<file path="config.mk">
export PLATFORM = asap7
export DESIGN_NAME = miner_nonce_scheduler
export DESIGN_NICKNAME = d
export VERILOG_FILES = /design/src/rtl/miner_pkg.sv /design/src/rtl/miner_nonce_scheduler.sv
export SDC_FILE = /design/constraint.sdc
export NUM_CORES = 1
export LEC_CHECK = 0
export BUFFER_PORTS_ARGS = -buffer_cell BUFx2_ASAP7_75t_R
export CAP_MARGIN = 10
export CORE_MARGIN = 1
export CORE_UTILIZATION = 35
export CORNER = TC
export CTS_CLUSTER_DIAMETER = 40
export DETAILED_ROUTE_END_ITERATION = 8
export HOLD_SLACK_MARGIN = 15.0
export PLACE_DENSITY = 0.56
export SYNTH_ARGS = -nofsm -noshare
export SYNTH_HDL_FRONTEND = slang
export SYNTH_SLANG_ARGS = --single-unit
</file>
<file path="constraint.sdc">
# times in ps, capacitances in fF
create_clock -name clk -period 1160 [get_ports clk]
set_input_delay 0 -clock clk [delete_from_list [all_inputs] [get_ports clk]]
set_output_delay 0 -clock clk [all_outputs]
set_load 5 [all_outputs]
</file>
<file path="src/rtl/miner_pkg.sv">
// Shared types and default widths for the BtcMiner nonce scheduling logic.
package miner_pkg;

  localparam int NONCE_W_DEF = 32;
  localparam int TGT_W_DEF   = 64;

  typedef enum logic [1:0] {
    IDLE  = 2'd0,
    ISSUE = 2'd1,
    WAIT  = 2'd2,
    DRAIN = 2'd3
  } state_e;

endpackage

</file>
<file path="src/rtl/miner_nonce_scheduler.sv">
// Sweeps a nonce range through the double-SHA core, one hash outstanding at a time,
// and records nonces whose top hash slice is at or below the target.
//
// state | meaning
// IDLE  | no sweep; waiting for cfg_go
// ISSUE | offering the current nonce to the core
// WAIT  | one hash outstanding
// DRAIN | aborted; swallowing the outstanding result
module miner_nonce_scheduler
  import miner_pkg::*;
#(
  parameter int NONCE_W = NONCE_W_DEF,
  parameter int TGT_W   = TGT_W_DEF
) (
  input  logic               clk,
  input  logic               wb_rst,
  input  logic               cfg_go,
  input  logic               cfg_stop,
  input  logic               cfg_stop_on_found,
  input  logic [NONCE_W-1:0] cfg_start_nonce,
  input  logic [NONCE_W-1:0] cfg_end_nonce,
  input  logic [TGT_W-1:0]   cfg_target,
  input  logic               core_ready,
  output logic               core_start,
  output logic [NONCE_W-1:0] core_nonce,
  input  logic               core_done,
  input  logic [TGT_W-1:0]   core_hash_hi,
  output logic               busy,
  output logic               done,
  output logic               found,
  output logic               found_valid,
  output logic [NONCE_W-1:0] found_nonce,
  output logic [NONCE_W-1:0] hashes_done,
  output logic               range_err
);

  state_e             r_state;
  state_e             w_next;
  logic [NONCE_W-1:0] r_nonce;
  logic [NONCE_W-1:0] r_end;
  logic [TGT_W-1:0]   r_target;
  logic               r_sof;
  logic               r_done;
  logic               r_found;
  logic               r_found_valid;
  logic [NONCE_W-1:0] r_found_nonce;
  logic [NONCE_W-1:0] r_hashes;
  logic               r_range_err;

  logic w_idle;
  logic w_go_ok;
  logic w_go_bad;
  logic w_result;
  logic w_win;
  logic w_last;
  logic w_finish;
  logic w_done_set;

  // A stop in the same cycle as go (or as a result) always takes priority.
  assign w_idle   = (r_state == IDLE);
  assign w_go_ok  = w_idle && cfg_go && !cfg_stop && (cfg_start_nonce <= cfg_end_nonce);
  assign w_go_bad = w_idle && cfg_go && !cfg_stop && (cfg_start_nonce > cfg_end_nonce);
  assign w_result = (r_state == WAIT) && core_done && !cfg_stop;
  assign w_win    = (core_hash_hi <= r_target);
  assign w_last   = (r_nonce == r_end);
  assign w_finish = w_result && ((w_win && r_sof) || w_last);

  always_ff @(posedge clk) begin
    if (wb_rst) r_state <= IDLE;
    else        r_state <= w_next;
  end

  always_comb begin
    w_next = r_state;
    case (r_state)
      IDLE:    if (w_go_ok) w_next = ISSUE;
      ISSUE: begin
        if (cfg_stop)        w_next = IDLE;
        else if (core_ready) w_next = WAIT;
      end
      WAIT: begin
        if (cfg_stop)       w_next = core_done ? IDLE : DRAIN;
        else if (core_done) w_next = w_finish ? IDLE : ISSUE;
      end
      DRAIN:   if (core_done) w_next = IDLE;
      default: w_next = IDLE;
    endcase
  end

  always_comb begin
    core_start = (r_state == ISSUE) && core_ready && !cfg_stop;
    busy       = !w_idle;
    w_done_set = w_go_bad || (!w_idle && (w_next == IDLE));
  end

  always_ff @(posedge clk) begin
    if (wb_rst) begin
      r_nonce       <= '0;
      r_end         <= '0;
      r_target      <= '0;
      r_sof         <= 1'b0;
      r_done        <= 1'b0;
      r_found       <= 1'b0;
      r_found_valid <= 1'b0;
      r_found_nonce <= '0;
      r_hashes      <= '0;
      r_range_err   <= 1'b0;
    end else begin
      r_done  <= w_done_set;
      r_found <= 1'b0;
      if (w_go_ok) begin
        r_nonce       <= cfg_start_nonce;
        r_end         <= cfg_end_nonce;
        r_target      <= cfg_target;
        r_sof         <= cfg_stop_on_found;
        r_hashes      <= '0;
        r_found_valid <= 1'b0;
        r_range_err   <= 1'b0;
      end else if (w_go_bad) begin
        r_range_err <= 1'b1;
      end
      if (w_result) begin
        if (r_hashes != '1) r_hashes <= r_hashes + 1'b1;
        if (w_win) begin
          r_found       <= 1'b1;
          r_found_valid <= 1'b1;
          r_found_nonce <= r_nonce;
        end
        // Last-nonce compare precedes the increment, so an all-ones end never wraps.
        if (!w_finish) r_nonce <= r_nonce + 1'b1;
      end
    end
  end

  assign core_nonce  = r_nonce;
  assign done        = r_done;
  assign found       = r_found;
  assign found_valid = r_found_valid;
  assign found_nonce = r_found_nonce;
  assign hashes_done = r_hashes;
  assign range_err   = r_range_err;

endmodule

</file>
### After elaboration in Yosys (flattened, before gate mapping)

Cells that the tools add are included.

* RAM bits: 0
* bits of input ports: 199
* memories kept: 0
* latch bits: 0
* memory bits (read-only): 0
* output and inout port bits: 102
* word-level logic and storage cells: 61
* register bits after elaboration: 199

* bitwise gates (word level): 1
* reduce and logical (&&, ||, !) cells: 20
* $add $sub $neg: 2
* multipliers: 0
* divide/modulo/power cells: 0
* $lt $le $gt $ge: 3
* multiplexer cells: 19
* shifts and indexed selects: 0
* equal/unequal tests: 5

Operator list (count)
* two-way mux 32 bit: 6
* adder 32 x 1 -> 32 bit, second input constant: 2
* <= comparator 64 bit: 1
* == test 32 bit: 1
* greater-than comparator 32 bit: 1
* <= comparator 32 bit: 1
* != test 32 bit, second input constant: 1
* two-way mux 2 bit: 7
* logical AND 1 bit: 11
* case mux 2 bit (4 select lines): 1
* two-way mux 1 bit: 5
* == test 2 bit, second input constant: 2
* logical NOT 2 bit: 2
* OR reduction 2 bit: 2
* == test 2 x 1 -> 1 bit, second input constant: 1
* logical NOT 1 bit: 2
* logical OR 1 bit: 2
* AND reduction 2 bit: 1
* NOT 1 bit: 1

### Depth between registers and ports, before layout

Gate-level depths: netlist of the first run.

* word-level depth: 11
* gate-level depth with buffers: 12
* depth with buffers taken out: 9

### Worst setup path before layout of the first run

OpenSTA, ideal clock, no wires.

* path type: reg-to-reg
* start: register r_hashes[0] (netlist: hashes_done[0])
* end: register r_hashes[17] (netlist: hashes_done[17])
* stages on the path, launching flop included: 13
* data arrival time: 474.0 ps
* buffers on the path: 3
* clock period less this slack: 494.1 ps
* data required time: 1139.9 ps
* library setup time: 20.1 ps
* slack: 665.9 ps
* path through: DFFHQNx1 OR5x1 OR4x1 OR5x1 OR3x1 BUFx3 OR4x1 BUFx6f OA21x2 BUFx6f AND3x1 AOI21x1 AND3x2

* cells in the longest elaborated chain, start to end: 3
* elaborated cells between the ends (all ways): 4
* those cells by class: 1 x add/sub; 1 x eq/ne; 2 x mux

RTL lines
* start, declared: line miner_nonce_scheduler.sv:47 `logic [NONCE_W-1:0] r_hashes;`
* start signal, assigned: line miner_nonce_scheduler.sv:123 `if (r_hashes != '1) r_hashes <= r_hashes + 1'b1;`
* adder 32 x 1 -> 32 bit / != test 32 bit (equally long branches): line miner_nonce_scheduler.sv:123
* two-way mux 32 bit (*): line miner_nonce_scheduler.sv:123
* two-way mux 32 bit (*): line miner_nonce_scheduler.sv:122 `if (w_result) begin`

Every way passes the cells marked *; elsewhere a longest branch is shown, timed or not.
A chain may end at the register's enable or synchronous reset.

### Final worst setup path of the first run

* start: input port cfg_end_nonce[7]
* end: register r_target[36]

* cells in the longest elaborated chain, start to end: 2

RTL lines
* start, declared: line miner_nonce_scheduler.sv:21 `input logic [NONCE_W-1:0] cfg_end_nonce,`
* <= comparator 32 bit: line miner_nonce_scheduler.sv:61 `assign w_go_ok = w_idle && cfg_go && !cfg_stop && (cfg_start_nonce <= cfg_end_nonce);`
* logical AND 1 bit: line miner_nonce_scheduler.sv:61
* end signal, assigned: line miner_nonce_scheduler.sv:114 `r_target <= cfg_target;`
* end, declared: line miner_nonce_scheduler.sv:41 `logic [TGT_W-1:0] r_target;`

No other way between the ends.

==> reports/metrics.csv, run 1 <==
stage,metric,value,unit
final_layout,insertedDiodeCount,0,
critical_path,crit_buf_inv,6,
synthesis,synthesis.instances,1331,
clock_tree,cts-root-buf,BUFx8_ASAP7_75t_R,
floorplanning,initial_utilization,35.5,%
sta,hold_viol_final,0,
route,route.detailed.vias_per_inst,6.89,
synthesis,synth-async-reset-ratio,0,%
grt,largest_net_degree_at_the_start_of_global_routing,165,
critical_path,cpMaxStageDelayCell,OR3x1_ASAP7_75t_R,
critical_path,crit_chain,BUFx2 -> BUFx2 -> BUFx2 -> XNOR2x2 -> OA211x2 -> OA211x2 -> OA221x2 -> OA21x2 -> OA211x2 -> OR3x1 -> BUFx10 -> BUFx3 -> NAND2x1 -> OA211x2 -> BUFx2,
critical_path,kind_of_critical_path,primary input to flop,
flow_run,cap_violations,0,
final_layout,layout-drive-gt1-share,61.8,%
sta,grt_setup_unrepaired,false,
route,drt_first_pass_iters,5,
final_layout,fraction_of_the_core_area_covered_by_cells_at_the_end_of_the_flow,50.0,%
sta,final.setup.tns,0,ps
clock_tree,ctsLongestPathBuffers,2,
critical_path,worst_ep_arrival_time,667,ps
grt,first_global_vias,13800,
grt,grt_usage,9.74,%
clock_tree,post_cts_setup_buffer_count,0,
sta,report.final.slew_viol_count,0,
synthesis,synthesis.area,171,sq um
clock_tree,clock-sinks,199,
clock_tree,cts.htree.levels,4,
final_layout,area_delta_synth_final,41.0,%
sta,finalCritPeriodShare,52.0,%
critical_path,worstSetupStartpointType,primary input,
critical_path,crit_cells,15,
critical_path,max_stage_delay_on_crit_path,102,ps
sta,slew_headroom,6.92,%
clock_tree,worst_setup_hold_path_clk_slew,15,ps
floorplanning,die_area,581,sq um
critical_path,required,1224,ps
floorplanning,placeableCoreArea,482,sq um
power,vdd.ir_drop.worst,2040,uV
worst_hold_path,hold_path_class,primary input to flop,
synthesis,seq_area_frac_synth,34.0,%
clock_tree,tritoncts.num_buffers,17,
power,powerDensity,2440,nW/um^2
synthesis,syn-num-nets,1530,
grt,grt_pass1_wl,7.19,mm
clock_tree,cts_tree,built,
clock_tree,insertion_delay,85,ps
placement,dp_hpwl,3.43,mm
placement,gp_congestion,0.568,
floorplanning,ios,301,
placement,area_of_placed_instances,191,sq um
floorplanning,placementRows,81,
sta,period_needed,603,ps
placement,port_buffers,300,
final_layout,design_area_final,241,sq um
sta,fmax,1.66,GHz
synthesis,synth.ff_latch_count,199,
floorplanning,die_h,24.1,microns
route,residual_drc_count,0,
synthesis,synth.lib_cells_used.distinct,41,
grt,grt-ovfl-total,0,
critical_path,critPathMaxFanout,164,
critical_path,critical_path.endpoint_type,flop,
sta,skew,8.94,ps
worst_hold_path,worstHoldPathCells,6,
route,detail_route.wirelength,5.04,mm
critical_path,reg2regPathDepth,8,
route,routed_wire_length_per_instance,2.18,microns
run_status,status,finished clean,
power,p_leak,227,nW
sta,worst_pin_slew,298,ps
route,dr.first_iter.drc_count,343,
synthesis,yosys_warnings,1,
route,vias,15900,
critical_path,critPathTopFamily,buffers and inverters,
synthesis,syn-mean-instance-area,0.128,sq um
floorplanning,chipWidth,24.1,microns
final_layout,fin_nets,2332,
synthesis,most_instantiated_flip_flop_cell_in_the_synthesis_netlist,DFFHQNx1_ASAP7_75t_R,
sta,report.final.setup_viol,0,
critical_path,setup.reg_to_reg.worst_slack,573,ps
route,postRouteAntennaNets,0,
clock_tree,cts_resized,0,
-- timing repair --
action	CTS	global route
endpoints found under the setup margin	0	0
hold buffers	352	221
hold endpoints to repair	135	122
-- metal layers --
metal | wire length [microns] | GRT usage (%) | vias to the layer above | part of all wire (%)
M2 | 1970 | 21.7 | 8504 | 39
M7 | 0 | 0 | - | 0
M6 | 0 | 0 | 0 | 0
M5 | 235 | 3.81 | 0 | 4.7
M3 | 2410 | 18.8 | 894 | 48
M4 | 418 | 3.66 | 192 | 8.3
M1 | - | - | 6302 | -
-- report_power, final --
group,internal [mW],switching [mW]
clock,0.133,0.0905
sequential,0.218,0.0122
combinational,0.0814,0.0523
-- cell usage in the layout (no fill, tap or decap), types with 27 or more instances in the layout --
cell,netlist,final
AND2x2_ASAP7_75t_R,33,33
AND3x1_ASAP7_75t_R,36,36
AND4x1_ASAP7_75t_R,27,27
AO21x1_ASAP7_75t_R,36,36
BUFx2_ASAP7_75t_R,88,874
DFFHQNx1_ASAP7_75t_R,199,199
INVx1_ASAP7_75t_R,150,149
NAND2x1_ASAP7_75t_R,165,165
OA211x2_ASAP7_75t_R,211,211
OR3x1_ASAP7_75t_R,53,53
XOR2x2_ASAP7_75t_R,79,79
-- sequential cells by signal, summed over array words and instances (netlist names) --
register and count:
range_err 1, r_target 64, done 1, core_nonce 32, r_sof 1, hashes_done 32
found_nonce 32, found_valid 1, found 1, r_end 32, r_state 2
-- worst reg2reg max path: cells and delay by family, from the launching register on --
family / cells / stage delay (ps)
simple gates: 4 / 221
buf+inv: 3 / 243
flops: 1 / 78
compound gates: 1 / 40
-- through the flow --
step	power (mW)	cells	hold slack [ps]	setup WS, ps
4_1_cts	0.577	2086	-32.8	579
3_3_place_gp	0.335	1703	35.2	556
5_1_grt	0.604	2307	15.1	552
3_5_place_dp	0.335	1703	35.5	553
6_report	0.589	2307	22.2	557
2_1_floorplan	0.310	1331	12.3	666
-- synthesized netlist by cell type, types with 2 or more instances --
| cell type | instances | share of area (%) |
|---|---|---|
| AOI211x1_ASAP7_75t_R | 2 | 0.20 |
| XNOR2x2_ASAP7_75t_R | 19 | 1.8 |
| AOI22x1_ASAP7_75t_R | 5 | 0.43 |
| AO32x1_ASAP7_75t_R | 3 | 0.20 |
| OR2x2_ASAP7_75t_R | 22 | 1.1 |
| AND2x2_ASAP7_75t_R | 33 | 1.7 |
| BUFx3_ASAP7_75t_R | 3 | 0.15 |
| OA211x2_ASAP7_75t_R | 211 | 14 |
| AO221x1_ASAP7_75t_R | 25 | 2.1 |
| OAI21x1_ASAP7_75t_R | 13 | 0.89 |
| AO21x1_ASAP7_75t_R | 36 | 1.8 |
| XOR2x2_ASAP7_75t_R | 79 | 7.4 |
| NOR2x1_ASAP7_75t_R | 24 | 1.2 |
| MAJx2_ASAP7_75t_R | 16 | 1.2 |
| OA31x2_ASAP7_75t_R | 5 | 0.64 |
| AND4x1_ASAP7_75t_R | 27 | 1.6 |
| AOI221x1_ASAP7_75t_R | 4 | 0.48 |
| AOI21x1_ASAP7_75t_R | 17 | 1.2 |
| OR3x1_ASAP7_75t_R | 53 | 2.7 |
| AND3x1_ASAP7_75t_R | 36 | 1.8 |
| AND5x1_ASAP7_75t_R | 4 | 0.27 |
| NAND3x1_ASAP7_75t_R | 2 | 0.19 |
| BUFx2_ASAP7_75t_R | 88 | 3.8 |
| BUFx6f_ASAP7_75t_R | 3 | 0.26 |
| DFFHQNx1_ASAP7_75t_R | 199 | 34 |
| INVx1_ASAP7_75t_R | 150 | 3.8 |
| OA21x2_ASAP7_75t_R | 23 | 1.4 |
| OR4x1_ASAP7_75t_R | 25 | 1.5 |
| NOR3x1_ASAP7_75t_R | 4 | 0.38 |
| NAND2x1_ASAP7_75t_R | 165 | 8.4 |
| OR5x1_ASAP7_75t_R | 8 | 0.55 |
| AO22x1_ASAP7_75t_R | 18 | 1.4 |
-- final cells by class --
type	instances	area, sq um
Multi-Input combinational cell	888	99.2
Inverter	150	6.59
Tap cell	162	4.72
Sequential cell	199	58.0
Clock buffer	23	7.01
Clock inverter	8	1.24
Fill cell	2401	241
Timing Repair Buffer	877	64.2
-- cell families (layout without fill, tap and decap cells) --
logic type	Yosys count	after routing	share of synthesized area, %
simple gates	404	404	21.6
compound gates	369	369	25.9
buf+inv	244	1058	8.00
flops	199	199	34.0
xor+xnor	99	99	9.30
fa+ha+maj	16	16	1.23
-- worst paths after layout --
| check | from | endpoint |
|---|---|---|
| setup / recovery | cfg_end_nonce[7] | r_target[36] |
| hold / removal | cfg_target[47] | r_target[47] |
| setup reg to reg | r_state[1] | r_target[36] |
| hold reg to reg | hashes_done[31] | hashes_done[31] |
(Power assumes the default switching activity.)
==> inputs of run 2 (changes only) <==
==> constraint.sdc (replaced) <==
# times in ps, capacitances in fF
create_clock -name clk -period 560 [get_ports clk]
set_input_delay 0 -clock clk [delete_from_list [all_inputs] [get_ports clk]]
set_output_delay 0 -clock clk [all_outputs]
set_load 5 [all_outputs]
==> reports/metrics.csv, run 2 (synthesis results as in run 1) <==
stage,metric,value,unit,change
floorplanning,initial_utilization,35.5,%,unchanged
final_layout,insertedDiodeCount,0,,unchanged
critical_path,kind_of_critical_path,flop to flop,,
final_layout,seq_cell_area,58.0,sq um,unchanged
flow_run,cap_violations,0,,unchanged
critical_path,critical_path.endpoint_type,flop,,
sta,hold_viol_final,0,,unchanged
clock_tree,worst_setup_hold_path_clk_slew,17,ps,+2 ps
clock_tree,tritoncts.num_buffers,17,,unchanged
floorplanning,placeableCoreArea,482,sq um,unchanged
placement,gp_congestion,0.583,,+2.6%
clock_tree,post_cts_setup_buffer_count,0,,unchanged
critical_path,cpMaxStageDelayCell,OA21x2_ASAP7_75t_R,,
final_layout,area_delta_synth_final,41.3,%,
placement,port_buffers,300,,unchanged
critical_path,required,628,ps,-596 ps
floorplanning,placementRows,81,,unchanged
placement,dp_hpwl,3.51,mm,+2.4%
worst_hold_path,min-delay-start,cfg_start_nonce[2],,
sta,fmax,1.90,GHz,
clock_tree,cts.htree.levels,4,,unchanged
critical_path,critical_path.reg2reg.endpoint,hashes_done[11],,
power,vdd.ir_drop.worst,3920,uV,+92%
final_layout,layout-drive-gt1-share,61.9,%,+0.11 points
route,vias,15900,,+0.27%
final_layout,fin_nets,2337,,+0.21%
worst_hold_path,hold_path_class,primary input to flop,,
route,postRouteAntennaNets,0,,unchanged
floorplanning,die_h,24.1,microns,unchanged
sta,worst_pin_slew,199,ps,-99.3 ps
grt,grt_pass1_wl,7.29,mm,+1.4%
final_layout,design_area_final,242,sq um,+0.25%
worst_hold_path,worstHoldPathCells,5,,-1
sta,report.final.slew_viol_count,0,,unchanged
clock_tree,insertion_delay,86,ps,about the same
sta,report.final.setup_viol,0,,unchanged
sta,grt_setup_unrepaired,false,,
final_layout,largest_register_ff_count,64,,unchanged
route,route.detailed.vias_per_inst,6.89,,about the same
sta,period_needed,527,ps,
route,detail_route.wirelength,5.06,mm,+0.44%
power,clock_power_share,37.2,%,-0.9 points
route,detailroute.wirelength.m4,428,microns,+2.4%
route,residual_drc_count,0,,unchanged
critical_path,max_stage_delay_on_crit_path,70,ps,-32 ps
route,m2_wire_length,1.97,mm,-0.25%
critical_path,reg2regPathDepth,9,,+1
route,dr.first_iter.drc_count,282,,-18%
grt,largest_net_degree_at_the_start_of_global_routing,66,,-60%
placement,area_of_placed_instances,193,sq um,+0.84%
floorplanning,ios,301,,unchanged
sta,skew,8.95,ps,+0.0127 ps
power,share_comb_of_total_power,23.1,%,+0.4 points
floorplanning,chipWidth,24.1,microns,unchanged
sta,final.setup.tns,0,ps,unchanged
power,powerDensity,4970,nW/um^2,+100%
final_layout,leading_cell_type_in_the_layout_fill_and_taps_excluded,BUFx2_ASAP7_75t_R,,
grt,first_global_vias,14000,,+1.7%
route,drt_first_pass_iters,4,,-1
route,routed_wire_length_per_instance,2.19,microns,+0.18%
worst_hold_path,hold_path_end,core_nonce[2],,
power,p_leak,229,nW,+0.88%
grt,grt-ovfl-total,0,,unchanged
clock_tree,cts_tree,built,,
final_layout,num-fill-cells,2458,,+2.4%
final_layout,multi_input_comb_area,99.2,sq um,unchanged
clock_tree,ctsLongestPathBuffers,2,,unchanged
critical_path,worst_flop_to_flop_path_startpoint,hashes_done[3],,
critical_path,worstSetupStartpointType,flop,,
power,intPower,0.879,mW,+100%
route,m3_length,2.44,mm,+0.95%
route,highest_layer,M5,,
clock_tree,cts-root-buf,BUFx8_ASAP7_75t_R,,
clock_tree,clock-sinks,199,,unchanged
critical_path,crit_buf_inv,0,,-6
final_layout,mostFrequentLayoutCells,"BUFx2_ASAP7_75t_R (864), OA211x2_ASAP7_75t_R (211), DFFHQNx1_ASAP7_75t_R (199)",,
clock_tree,cts_resized,0,,unchanged
final_layout,register_with_the_most_flip_flops,r_target,,
critical_path,worst_ep_arrival_time,595,ps,-72 ps
critical_path,crit_chain,OR5x1 -> OR4x1 -> OR5x1 -> OR3x1 -> OR4x1 -> OA21x2 -> OA211x2 -> AOI21x1 -> OA211x2,,
sta,hold_ws,16.5,ps,-5.65 ps
critical_path,critPathMaxFanout,22,,-87%
sta,slew_headroom,37.9,%,+31 points
critical_path,setup.reg_to_reg.worst_slack,33,ps,-540 ps
grt,grt_usage,9.88,%,+0.14 points
critical_path,critPathTopFamily,simple AND/OR/NAND/NOR gates,,
floorplanning,die_area,581,sq um,unchanged
sta,finalCritPeriodShare,94.0,%,
power,power.sequential.fraction,39.7,%,+0.5 points
run_status,status,finished clean,,
power,power.switching_fraction,26.8,%,+0.43 points
power,power.net_switching,0.322,mW,+110%
-- run 2: layout make-up --
type,count,area share (%)
clock inverters,8,0.616
multi-input cells,888,41.1
inverters,150,2.73
well taps,162,1.96
clock buffers,24,2.75
repair buffers,882,26.9
flip-flops and latches,199,24.0
-- run 2: stage by stage --
stage	instances	setup slack, ps	utilization, %	total power [mW]
floorplan	1331	65.9	-	0.641
global placement	1720	36.3	40.0	0.694
detailed placement	1720	35.8	40.0	0.695
CTS	2103	35.7	47.0	1.18
global route	2313	18.4	50.1	1.23
finish	2313	33.4	50.1	1.20
-- run 2: repair_timing --
item / CTS / global route
hold buffers: 351 / 210
setup endpoints to repair: 0 / 0
endpoints found under the hold margin: 135 / 123
-- run 2: metal layers --
metal,global-route usage [%],vias to the layer above
M7,0,-
M6,0,0
M5,3.77,0
M4,3.26,191
M3,19.0,924
M2,22.5,8507
M1,-,6313
-- run 2: tightest hold or removal path, cell delays in order --
cell and delay [ps]:
BUFx2_ASAP7_75t_R 14, BUFx2_ASAP7_75t_R 22, OR4x1_ASAP7_75t_R 18, OA211x2_ASAP7_75t_R 23
OA211x2_ASAP7_75t_R 22
-- run 2: how the worst max path moves through the flow --
stage / start / to / slack, ps / depth (start not counted)
final: hashes_done[3] / hashes_done[11] / 33 / 9
after global routing: hashes_done[3] / hashes_done[11] / 18 / 9
after CTS: hashes_done[3] / hashes_done[11] / 36 / 9
after detailed placement: hashes_done[3] / hashes_done[11] / 36 / 9
after global placement: hashes_done[3] / hashes_done[11] / 36 / 9
after floorplan: hashes_done[0] / hashes_done[17] / 66 / 12
-- run 2: power groups by stage --
stage,sequential [mW],combinational (mW),clock (mW)
global route,0.477,0.289,0.465
detailed placement,0.489,0.206,0
CTS,0.477,0.250,0.453
floorplan,0.483,0.158,0
global placement,0.489,0.205,0
finish,0.476,0.277,0.447
